$ cat config.mk
export PLATFORM = asap7
export DESIGN_NAME = time_keeper_flat
export DESIGN_NICKNAME = d
export VERILOG_FILES = /design/src/rtl/clock_pkg.sv /design/src/rtl/time_keeper_if.sv /design/src/rtl/bcd_digit.sv /design/src/rtl/time_keeper.sv /design/src/flat_wrapper.sv
export SDC_FILE = /design/constraint.sdc
export NUM_CORES = 1
export LEC_CHECK = 0
export BUFFER_PORTS_ARGS = -buffer_cell BUFx2_ASAP7_75t_R
export CORE_MARGIN = 2
export CORE_UTILIZATION = 55
export CORNER = TC
export CTS_CLUSTER_DIAMETER = 25
export DETAILED_ROUTE_END_ITERATION = 7
export PLACE_DENSITY = 0.79
export SLEW_MARGIN = 20
export SYNTH_ARGS = -nofsm -noshare
export SYNTH_HDL_FRONTEND = slang
export SYNTH_HIERARCHICAL = 1
export SYNTH_MINIMUM_KEEP_SIZE = 0
export SYNTH_SLANG_ARGS = --single-unit
export TNS_END_PERCENT = 100
$ cat constraint.sdc
# times in ps, capacitances in fF
create_clock -name clk -period 1590 [get_ports clk]
set_input_delay 238.5 -clock clk [delete_from_list [all_inputs] [get_ports clk]]
set_output_delay 238.5 -clock clk [all_outputs]
set_load 0.5 [all_outputs]
$ cat src/rtl/clock_pkg.sv
// Shared digit limits, widths and helpers for the time_keeper core.
package clock_pkg;

  localparam int SEC_U_MAX       = 9;
  localparam int SEC_T_MAX       = 5;
  localparam int MIN_U_MAX       = 9;
  localparam int MIN_T_MAX       = 5;
  localparam int HRS_MAX_T       = 2;
  localparam int HRS_MAX_U_AT_T2 = 3;

  localparam int SEC_U_W = 4;
  localparam int SEC_T_W = 3;
  localparam int MIN_U_W = 4;
  localparam int MIN_T_W = 3;
  localparam int HRS_U_W = 4;
  localparam int HRS_T_W = 2;

  // Saturate a set digit to the largest legal value for its position.
  function automatic logic [3:0] clamp_digit(input logic [3:0] v, input logic [3:0] mx);
    return (v > mx) ? mx : v;
  endfunction

endpackage

$ cat src/rtl/time_keeper_if.sv
// Set-digit inputs from the button stage and running-time outputs to the display.
interface time_keeper_if;

  logic       set_mode;
  logic [3:0] set_mu;
  logic [2:0] set_mt;
  logic [3:0] set_hu;
  logic [1:0] set_ht;

  logic [3:0] sec_unit;
  logic [2:0] sec_tens;
  logic [3:0] min_unit;
  logic [2:0] min_tens;
  logic [3:0] hrs_unit;
  logic [1:0] hrs_tens;
  logic       tick_1hz;
  logic       day_wrap;

  modport master (
    output set_mode, set_mu, set_mt, set_hu, set_ht,
    input  sec_unit, sec_tens, min_unit, min_tens, hrs_unit, hrs_tens, tick_1hz, day_wrap
  );

  modport slave (
    input  set_mode, set_mu, set_mt, set_hu, set_ht,
    output sec_unit, sec_tens, min_unit, min_tens, hrs_unit, hrs_tens, tick_1hz, day_wrap
  );

endinterface

$ cat src/rtl/bcd_digit.sv
// One BCD digit with parallel load, increment, and wrap-to-zero carry at MAX.
module bcd_digit #(
  parameter int MAX = 9,
  parameter int W   = 4
) (
  input  logic         clk,
  input  logic         rst,
  input  logic         inc,
  input  logic         load,
  input  logic [W-1:0] load_val,
  output logic [W-1:0] q,
  output logic         carry
);

  logic [W-1:0] q_d, q_q;

  // Next digit value: load wins over increment.
  always_comb begin
    q_d = q_q;
    if (load) begin
      q_d = load_val;
    end else if (inc) begin
      q_d = (q_q == W'(MAX)) ? '0 : q_q + 1'b1;
    end
  end

  // Digit register with synchronous reset.
  always_ff @(posedge clk) begin
    if (rst) q_q <= '0;
    else     q_q <= q_d;
  end

  assign q     = q_q;
  assign carry = inc && (q_q == W'(MAX));

endmodule

$ cat src/rtl/time_keeper.sv
// 24 h BCD time-of-day core: 1 Hz prescaler, seconds/minutes digit cascade,
// joint hour wrap at 23, and a synchronised set mode that loads HH:MM.
module time_keeper
  import clock_pkg::*;
#(
  parameter int TICK_DIV = 50_000_000
) (
  input logic          clk,
  input logic          rst,
  time_keeper_if.slave tk
);

  localparam int            PW       = (TICK_DIV > 1) ? $clog2(TICK_DIV) : 1;
  localparam logic [PW-1:0] PRE_LAST = PW'(TICK_DIV - 1);

  logic          sync1_d, sync1_q;
  logic          set_s_d, set_s_q;
  logic [PW-1:0] pre_d, pre_q;
  logic          tick_d, tick_q;
  logic          wrap_d, wrap_q;
  logic [3:0]    hrs_u_d, hrs_u_q;
  logic [1:0]    hrs_t_d, hrs_t_q;

  logic tick_now;
  logic su_c, st_c, mu_c, mt_c;
  logic set_hrs_bad;
  logic at_23;

  assign tick_now = !set_s_q && (pre_q == PRE_LAST);

  bcd_digit #(.MAX(SEC_U_MAX), .W(SEC_U_W)) u_sec_u (
    .clk(clk), .rst(rst), .inc(tick_now), .load(set_s_q), .load_val('0),
    .q(tk.sec_unit), .carry(su_c));

  bcd_digit #(.MAX(SEC_T_MAX), .W(SEC_T_W)) u_sec_t (
    .clk(clk), .rst(rst), .inc(su_c), .load(set_s_q), .load_val('0),
    .q(tk.sec_tens), .carry(st_c));

  bcd_digit #(.MAX(MIN_U_MAX), .W(MIN_U_W)) u_min_u (
    .clk(clk), .rst(rst), .inc(st_c), .load(set_s_q),
    .load_val(clamp_digit(tk.set_mu, 4'(MIN_U_MAX))),
    .q(tk.min_unit), .carry(mu_c));

  bcd_digit #(.MAX(MIN_T_MAX), .W(MIN_T_W)) u_min_t (
    .clk(clk), .rst(rst), .inc(mu_c), .load(set_s_q),
    .load_val(3'(clamp_digit({1'b0, tk.set_mt}, 4'(MIN_T_MAX)))),
    .q(tk.min_tens), .carry(mt_c));

  // Any hour setting above 23, or a non-BCD unit digit, saturates to 23.
  assign set_hrs_bad = (tk.set_hu > 4'd9) || (tk.set_ht > 2'(HRS_MAX_T)) ||
                       ((tk.set_ht == 2'(HRS_MAX_T)) && (tk.set_hu > 4'(HRS_MAX_U_AT_T2)));
  assign at_23 = (hrs_t_q == 2'(HRS_MAX_T)) && (hrs_u_q == 4'(HRS_MAX_U_AT_T2));

  // Next-state for synchroniser, prescaler, hours and the two pulse outputs.
  always_comb begin
    sync1_d = tk.set_mode;
    set_s_d = sync1_q;
    pre_d   = pre_q;
    tick_d  = 1'b0;
    wrap_d  = 1'b0;
    hrs_u_d = hrs_u_q;
    hrs_t_d = hrs_t_q;
    if (set_s_q) begin
      pre_d   = '0;
      hrs_t_d = set_hrs_bad ? 2'(HRS_MAX_T)       : tk.set_ht;
      hrs_u_d = set_hrs_bad ? 4'(HRS_MAX_U_AT_T2) : tk.set_hu;
    end else begin
      pre_d  = tick_now ? '0 : pre_q + 1'b1;
      tick_d = tick_now;
      if (mt_c) begin
        if (at_23) begin
          hrs_t_d = '0;
          hrs_u_d = '0;
          wrap_d  = 1'b1;
        end else if (hrs_u_q == 4'd9) begin
          hrs_u_d = '0;
          hrs_t_d = hrs_t_q + 1'b1;
        end else begin
          hrs_u_d = hrs_u_q + 1'b1;
        end
      end
    end
  end

  // Control and hour registers; reset overrides set mode and rollover.
  always_ff @(posedge clk) begin
    if (rst) begin
      sync1_q <= 1'b0;
      set_s_q <= 1'b0;
      pre_q   <= '0;
      tick_q  <= 1'b0;
      wrap_q  <= 1'b0;
      hrs_u_q <= '0;
      hrs_t_q <= '0;
    end else begin
      sync1_q <= sync1_d;
      set_s_q <= set_s_d;
      pre_q   <= pre_d;
      tick_q  <= tick_d;
      wrap_q  <= wrap_d;
      hrs_u_q <= hrs_u_d;
      hrs_t_q <= hrs_t_d;
    end
  end

  assign tk.hrs_unit = hrs_u_q;
  assign tk.hrs_tens = hrs_t_q;
  assign tk.tick_1hz = tick_q;
  assign tk.day_wrap = wrap_q;

endmodule

$ cat src/flat_wrapper.sv
// flat-port wrapper written by rule: the top's interface ports become plain ports
module time_keeper_flat import clock_pkg::*;
#(
  parameter int TICK_DIV = 50_000_000
)
  (clk, rst, tk_set_mode, tk_set_mu, tk_set_mt, tk_set_hu, tk_set_ht, tk_sec_unit, tk_sec_tens, tk_min_unit, tk_min_tens, tk_hrs_unit, tk_hrs_tens, tk_tick_1hz, tk_day_wrap);
  time_keeper_if tk_i ();
  input logic clk;
  input logic rst;
  input wire logic [$bits(tk_i.set_mode)-1:0] tk_set_mode;
  input wire logic [$bits(tk_i.set_mu)-1:0] tk_set_mu;
  input wire logic [$bits(tk_i.set_mt)-1:0] tk_set_mt;
  input wire logic [$bits(tk_i.set_hu)-1:0] tk_set_hu;
  input wire logic [$bits(tk_i.set_ht)-1:0] tk_set_ht;
  output wire logic [$bits(tk_i.sec_unit)-1:0] tk_sec_unit;
  output wire logic [$bits(tk_i.sec_tens)-1:0] tk_sec_tens;
  output wire logic [$bits(tk_i.min_unit)-1:0] tk_min_unit;
  output wire logic [$bits(tk_i.min_tens)-1:0] tk_min_tens;
  output wire logic [$bits(tk_i.hrs_unit)-1:0] tk_hrs_unit;
  output wire logic [$bits(tk_i.hrs_tens)-1:0] tk_hrs_tens;
  output wire logic [$bits(tk_i.tick_1hz)-1:0] tk_tick_1hz;
  output wire logic [$bits(tk_i.day_wrap)-1:0] tk_day_wrap;
  assign tk_i.set_mode = tk_set_mode;
  assign tk_i.set_mu = tk_set_mu;
  assign tk_i.set_mt = tk_set_mt;
  assign tk_i.set_hu = tk_set_hu;
  assign tk_i.set_ht = tk_set_ht;
  assign tk_sec_unit = tk_i.sec_unit;
  assign tk_sec_tens = tk_i.sec_tens;
  assign tk_min_unit = tk_i.min_unit;
  assign tk_min_tens = tk_i.min_tens;
  assign tk_hrs_unit = tk_i.hrs_unit;
  assign tk_hrs_tens = tk_i.hrs_tens;
  assign tk_tick_1hz = tk_i.tick_1hz;
  assign tk_day_wrap = tk_i.day_wrap;
  time_keeper #(.TICK_DIV(TICK_DIV)) u_core (.clk(clk), .rst(rst), .tk(tk_i));
endmodule
==> impl_metrics.py, run 1 <==
metrics = {
    "logic_synthesis": {
        "yosysWarnings": 37,
        "syn_area_per_cell_um2": 0.126,
        "synth_top_area_share_pct": 36.6,
        "async_flop_share_pct": 0,
        "yosysSeqAreaShare_pct": 36.6,
        "synth_top_cell_by_area": "DFFHQNx1",
        "synth-xor-area-share_pct": 4.10,
        "yosys.area_share.simple_pct": 33.7,
        "synth_compound_area_share_pct": 18.0,
        "synth-adder-area-share_pct": 0,
        "ys.flop_type": "DFFHQNx1",
        "netlist_area_um2": 39.9,
        "ys_types": 37,
        "synth.area.top_cells": "DFFHQNx1, NAND2x1, AND3x1, OR3x1, AOI21x1",
        "synth_seq_cells": 50,
        "synth_comb_area_leader": "simple AND/OR/NAND/NOR gates",
        "synth_cells": 316,
    },
    "drt": {
        "ant_nets": 0,
        "wl_um": 682,
        "wl_per_cell_um": 1.63,
        "vias_per_cell": 6.72,
        "drt_iter0_markers": 75,
        "dr_total_vias": 2814,
        "first_pass_iters": 5,
        "drcViolationCount": 0,
    },
    "cts": {
        "cts_tree": "built",
        "htree_num_levels": 2,
        "cts_buffers": 5,
        "clk_pin_slew_ps": 52,
        "cts_root_buffer": "BUFx2",
        "cts_hold_buffers": 0,
        "cts_setup_buffers": 0,
        "cts_resized": 0,
        "ctsLongestPathBuffers": 2,
        "clock-sinks": 50,
        "insertion_delay_ps": 60,
    },
    "timing": {
        "drv_slew": 0,
        "hold_viol_final": 0,
        "fmax_mhz": 1660,
        "fin_setup_tns_ps": 0,
        "fin_crit_ps": 602,
        "grt_setup_unrepaired": "no",
        "tightest_slew_ps": 121,
        "fin_ws_ps": 988,
        "post-route-period-util_pct": 37.9,
        "skew_ps": 7.61,
        "finalSetupViolCount": 0,
        "slew_headroom_pct": 62.3,
    },
    "pwr": {
        "internal-power_w": 0.0000459,
        "power.switching_w": 0.0000177,
        "vdd_drop_max_mv": 0.408,
        "p_total_w": 0.0000637,
        "pwr-share-seq_pct": 61.4,
        "p_per_area_mw_per_mm2": 1430,
        "combPwrFrac_pct": 11.1,
        "pwr-share-clk_pct": 27.5,
        "p_sw_share_pct": 27.9,
        "p_leak_nw": 40.7,
    },
    "worst_setup_path": {
        "r2r_slack_ps": 988,
        "reg2reg_to": "u_core/tk.hrs_tens[1]",
        "required_ps": 1641,
        "crit_fanout": 6,
        "r2r_cells": 13,
        "crit-reg2reg-launch": "u_core/pre_q[14]",
        "cp.arrival_ps": 653,
        "start_kind": "register",
        "crit_path_end_kind": "register",
        "critPathKind": "reg -> reg",
        "critical_path.startpoint": "u_core/pre_q[14]",
    },
    "floorplanning": {
        "core_area_um2": 68.2,
        "die_h_um": 12.5,
        "fp.dieW_um": 12.5,
        "ios": 38,
        "start_util_pct": 58.4,
        "die_area_um2": 157,
        "num_rows": 30,
    },
    "placed_design": {
        "hpwl_um": 529,
        "portBuffers": 37,
        "dpl_cell_area_um2": 43.9,
        "gp_congestion": 0.551,
        "preCtsSetupSlack_ps": 997,
    },
    "finish": {
        "area_delta_synth_final_pct": 11.7,
        "nets": 374,
        "diodes": 0,
        "multi_input_area_um2": 22.3,
        "drive_gt1_share_pct": 33.4,
        "stdcell_area_um2": 44.5,
        "ff_latch_area_um2": 14.6,
        "fill_cells": 393,
    },
    "outcome": {
        "status": "finished clean",
    },
    "grt": {
        "grt_pass1_wl_um": 1150,
        "grt_use_total_pct": 5.45,
        "grt_pass1_vias": 2601,
        "grt_overflow": 0,
        "grt_max_degree": 38,
    },
    "hold_path": {
        "hp-start": "u_core/set_s_d",
        "whs_path_depth": 1,
        "whs_endpoint": "u_core/set_s_q",
        "worstHoldPathType": "reg -> reg",
    },
    "run": {
        "maxCapViolCount": 0,
    },
}
[area by class of cell]
type	count	share of cell area [%]
clock buffers	5	0.819
clock inverters	3	0.688
inverters	40	4.85
multi-input cells	216	50.0
flip-flops and latches	50	32.7
well taps	60	3.93
tie cells	7	0.688
repair buffers	38	6.25
[cells in the final DEF, fill, tap and decap left out, types with 3 or more instances in the layout]
cell / instances
DFFHQNx1: 50
BUFx2: 42
NAND2x1: 31
AND3x1: 30
INVx1: 28
OR3x1: 24
AND2x2: 14
AOI21x1: 13
OR2x2: 11
OA21x2: 11
AO21x1: 10
OR4x1: 10
NOR2x1: 10
OA211x2: 7
TIELOx1: 7
OR5x1: 6
AND4x1: 6
XOR2x2: 6
OAI21x1: 4
OA31x2: 4
INVx4: 4
INVx2: 4
INVx3: 3
[metrics by stage]
| stage | utilization [%] | instances | hold WS, ps |
|---|---|---|---|
| 6_report | 65.3 | 419 | 48.5 |
| 3_5_place_dp | 64.3 | 411 | 49.6 |
| 3_3_place_gp | 64.3 | 411 | 48.9 |
| 5_1_grt | 65.3 | 419 | 50.1 |
| 2_1_floorplan | - | 322 | 47.7 |
| 4_1_cts | 65.3 | 419 | 48.8 |
[power groups by stage]
stage	Sequential, W	Combinational, W	Clock, W
global placement	0.0000408	0.00000704	0
finish	0.0000391	0.00000706	0.0000175
CTS	0.0000391	0.00000712	0.0000178
detailed placement	0.0000408	0.00000710	0
global route	0.0000392	0.00000751	0.0000188
floorplan	0.0000406	0.00000531	0
[cell usage after synthesis (4+ instances only)]
cell	count
NAND2x1	31
NOR2x1	10
AO21x1	10
OR5x1	6
AND4x1	6
OAI21x1	4
OR2x2	11
OR3x1	24
OA211x2	7
INVx1	28
XOR2x2	6
OA21x2	11
INVx4	4
DFFHQNx1	50
INVx2	4
OA31x2	4
OR4x1	10
AND2x2	14
AND3x1	30
BUFx2	6
AOI21x1	13
[worst max-delay path, cell delays in order (launching register included)]
cell      delay (ps)
DFFHQNx1          71
OR4x1             46
OR5x1             59
OR3x1             34
NOR2x1            26
AND5x1            63
AND4x2            49
AND5x1            63
AND4x2            51
INVx1             20
AND2x2            27
AO31x2            26
OR4x1             42
OAI21x1           10
[worst max path at each step]
stage / to / depth (start not counted)
after floorplan: u_core/tk.hrs_tens[1] / 13
after global placement: u_core/tk.hrs_tens[1] / 13
after detailed placement: u_core/tk.hrs_tens[1] / 13
after CTS: u_core/tk.hrs_tens[1] / 13
after global routing: u_core/tk.hrs_tens[1] / 13
final: u_core/tk.hrs_tens[1] / 13
[sequential cells by signal (all words and copies together), names as in the netlist]
signal / flops
u_core/pre_q: 26
u_core/set_s_d: 1
u_core/set_s_q: 1
u_core/tk.day_wrap: 1
u_core/tk.hrs_tens: 2
u_core/tk.hrs_unit: 4
u_core/tk.tick_1hz: 1
u_core/u_min_t/q: 3
u_core/u_min_u/q: 4
u_core/u_sec_t/q: 3
u_core/u_sec_u/q: 4
[metal layers]
metal	up-vias	global-route usage (%)	wire, um
M1	1167	-	-
M2	1487	12.2	260
M3	137	9.96	309
M4	23	2.85	81
M5	0	1.70	30
M6	0	0	0
M7	-	0	0
[logic make-up after synthesis]
group                  count (synthesis)
AND/OR/NAND/NOR                      147
AO/OA/AOI/OAI                         59
other                                  1
flip-flops                            50
buffers and inverters                 49
XOR/XNOR                              10
Power figures use the tool's default switching activity.
==> run 2, diff against run 1 <==
--- a/config.mk
+++ b/config.mk
@@ -5,9 +5,10 @@
 export SDC_FILE = /design/constraint.sdc
 export NUM_CORES = 1
 export LEC_CHECK = 0
+export ABC_AREA = 1
 export BUFFER_PORTS_ARGS = -buffer_cell BUFx2_ASAP7_75t_R
 export CORE_MARGIN = 2
-export CORE_UTILIZATION = 55
+export CORE_UTILIZATION = 54
 export CORNER = TC
 export CTS_CLUSTER_DIAMETER = 25
 export DETAILED_ROUTE_END_ITERATION = 7
==> constraint.sdc (replaced) <==
# times in ps, capacitances in fF
create_clock -name clk -period 520 [get_ports clk]
set_input_delay 78 -clock clk [delete_from_list [all_inputs] [get_ports clk]]
set_output_delay 78 -clock clk [all_outputs]
set_load 0.5 [all_outputs]
==> impl_metrics.py, run 2 <==
metrics = {
    "outcome": {
        "status": "finished clean",
    },
    "drt": {
        "routedLengthm2_um": 332,
        "drt_iter0_markers": 50,
        "highest_layer": "M5",
        "wl_per_cell_um": 1.55,
        "dr_total_vias": 3319,
        "vias_per_cell": 6.17,
        "wl_um": 836,
        "wl_m3_um": 412,
        "wl_m4_um": 67,
        "ant_nets": 0,
        "drcViolationCount": 0,
        "first_pass_iters": 4,
    },
    "worst_setup_path": {
        "crit_buf_inv": 1,
        "start_kind": "register",
        "required_ps": 577,
        "crit_family": "simple AND/OR/NAND/NOR gates",
        "r2r_cells": 14,
        "r2r_slack_ps": 43,
        "crit_chain": "NOR2x2 > NAND2x2 > NOR2x1 > NAND3x1 > NOR2x1 > AND3x1 > AND4x1 > AND3x1 > AND4x1 > NOR2x1 > AOI21x1 > INVx1 > NAND2x1 > AOI21x1",
        "reg2reg_to": "u_core/tk.hrs_tens[1]",
        "crit_top_cell": "NOR2x1",
        "crit_fanout": 8,
        "critical_path.max_stage_delay_ps": 76,
        "critPathKind": "reg -> reg",
        "cp.arrival_ps": 533,
        "crit-reg2reg-launch": "u_core/pre_q[14]",
        "crit_path_end_kind": "register",
        "cpMaxStageDelayCell": "DFFHQNx1",
    },
    "logic_synthesis": {
        "synth_cells": 415,
        "syn_area_per_cell_um2": 0.126,
        "synth_seq_cells": 50,
        "ys.flop_type": "DFFHQNx1",
        "async_flop_share_pct": 0,
        "ys_types": 33,
        "synth.area.top_cells": "DFFHQNx1, NOR2x1, NAND2x1, AOI21x1, NOR2x2",
        "synth_top_area_share_pct": 27.9,
        "yosysWarnings": 37,
        "yosysMostFrequentCell": "NOR2x1",
        "netlist_top_cells_count": "NOR2x1, NAND2x1, DFFHQNx1",
        "netlist_area_um2": 52.3,
        "yosysSeqAreaShare_pct": 27.9,
        "synth_top_cell_by_area": "DFFHQNx1",
    },
    "placed_design": {
        "gp_congestion": 0.553,
        "hpwl_um": 696,
        "preCtsSetupSlack_ps": 54.3,
        "portBuffers": 37,
    },
    "finish": {
        "diodes": 0,
        "drive_gt1_share_pct": 30.1,
        "ff_latch_area_um2": 14.6,
        "final_common_cell": "NOR2x1",
        "fill_cells": 507,
        "multi_input_area_um2": 33.5,
        "largest_reg_flops": 26,
        "layout_common_cells": "NOR2x1, NAND2x1, DFFHQNx1",
        "top_register": "u_core/pre_q",
        "area_delta_synth_final_pct": 11.3,
        "nets": 483,
    },
    "grt": {
        "grt_max_degree": 29,
        "grt_use_total_pct": 5.45,
        "grt_overflow": 0,
        "grt_pass1_wl_um": 1410,
        "grt_pass1_vias": 3231,
    },
    "timing": {
        "fmax_mhz": 2100,
        "post-route-period-util_pct": 91.7,
        "skew_ps": 7.09,
        "fin_setup_tns_ps": 0,
        "drv_slew": 0,
        "tightest_slew_ps": 141,
        "fin_ws_ps": 43.2,
        "hold_viol_final": 0,
        "fin_crit_ps": 477,
        "whs_ps": 31.3,
        "slew_headroom_pct": 56.0,
        "grt_setup_unrepaired": "no",
        "finalSetupViolCount": 0,
    },
    "hold_path": {
        "whs_endpoint": "u_core/set_s_d",
        "worstHoldPathType": "in -> reg",
        "whs_path_depth": 3,
        "hp-start": "tk_set_mode",
    },
    "cts": {
        "cts_hold_buffers": 0,
        "cts_resized": 0,
        "insertion_delay_ps": 60,
        "cts_buffers": 5,
        "cts_setup_buffers": 0,
        "htree_num_levels": 2,
        "cts_tree": "built",
        "cts_root_buffer": "BUFx2",
        "ctsLongestPathBuffers": 2,
        "clk_pin_slew_ps": 46,
        "clock-sinks": 50,
    },
    "floorplanning": {
        "fp.dieW_um": 13.8,
        "start_util_pct": 56.6,
        "core_area_um2": 92.4,
        "die_h_um": 13.8,
        "die_area_um2": 191,
        "ios": 38,
        "num_rows": 35,
    },
    "run": {
        "maxCapViolCount": 0,
    },
    "pwr": {
        "p_total_w": 0.000226,
        "p_per_area_mw_per_mm2": 3890,
        "vdd_drop_max_mv": 1.40,
        "p_leak_nw": 50.8,
    },
}
==> run 2: cell count changes after synthesis, moves of 9 or more <==
cell	previous run	this run
NAND2x1	31	52
NAND3x1	1	10
OA21x2	11	2
NOR2x2	0	25
OR4x1	10	0
OR3x1	24	5
INVx1	28	39
OAI21x1	4	23
AOI21x1	13	35
AND3x1	30	4
NOR2x1	10	70
OR2x2	11	2
==> run 2: final cells by class <==
class	count	area share, %
multi-input combinational	301	57.5
sequential	50	25.1
timing repair buffer	46	6.19
inverter	56	5.26
tap	70	3.51
clock buffer	8	1.93
tie	7	0.526
==> run 2: report_power, final <==
part           leakage (nW)   total, W  switching (W)  internal (W)
logic                  38.3  0.0000289      0.0000173     0.0000116
clock network          1.50  0.0000785      0.0000381     0.0000404
registers              11.0   0.000119     0.00000325      0.000116
total                  50.8   0.000226      0.0000587      0.000168
==> run 2: worst reg2reg max path, stage by stage (launching register included) <==
cell and delay (ps):
DFFHQNx1 76, NOR2x2 27, NAND2x2 23, NOR2x1 19, NAND3x1 18, NOR2x1 31, AND3x1 36, AND4x1 38
AND3x1 32, AND4x1 41, NOR2x1 40, AOI21x1 42, INVx1 23, NAND2x1 18, AOI21x1 13
==> run 2: how the worst max path moves through the flow <==
| stage | startpoint | to | slack (ps) | cells after the start |
|---|---|---|---|---|
| final | u_core/pre_q[14] | u_core/tk.hrs_tens[1] | 43 | 14 |
| after global placement | u_core/pre_q[14] | u_core/tk.hrs_tens[0] | 67 | 14 |
| after CTS | u_core/pre_q[14] | u_core/tk.hrs_tens[1] | 48 | 14 |
| after floorplan | u_core/pre_q[0] | u_core/tk.hrs_tens[0] | 30 | 13 |
| after global routing | u_core/pre_q[14] | u_core/tk.hrs_tens[1] | 28 | 14 |
| after detailed placement | u_core/pre_q[14] | u_core/tk.hrs_tens[1] | 54 | 14 |
==> run 2: metal layers <==
layer,GRT usage (%),vias to the layer above
M7,0,-
M6,0,0
M5,1.46,0
M4,2.16,27
M3,11.2,126
M2,11.6,1767
M1,-,1399
==> run 2: logic make-up after synthesis <==
| group | count (synthesis) | synth area share [%] |
|---|---|---|
| AOI/OAI and AO/OA | 79 | 17.3 |
| other | 1 | 0.0837 |
| xor gates and xnor gates | 21 | 6.50 |
| buffers and inverters | 63 | 8.01 |
| DFF | 50 | 27.9 |
| and+or+nand+nor | 201 | 40.2 |
==> run 2: stage by stage <==
stage / instance area [um^2] / util, % / std cells
4_1_cts: 58.2 / 63.0 / 538
2_1_floorplan: 52.5 / - / 421
3_3_place_gp: 56.8 / 61.5 / 528
3_5_place_dp: 57.1 / 61.8 / 530
5_1_grt: 58.2 / 63.0 / 538
6_report: 58.2 / 63.0 / 538
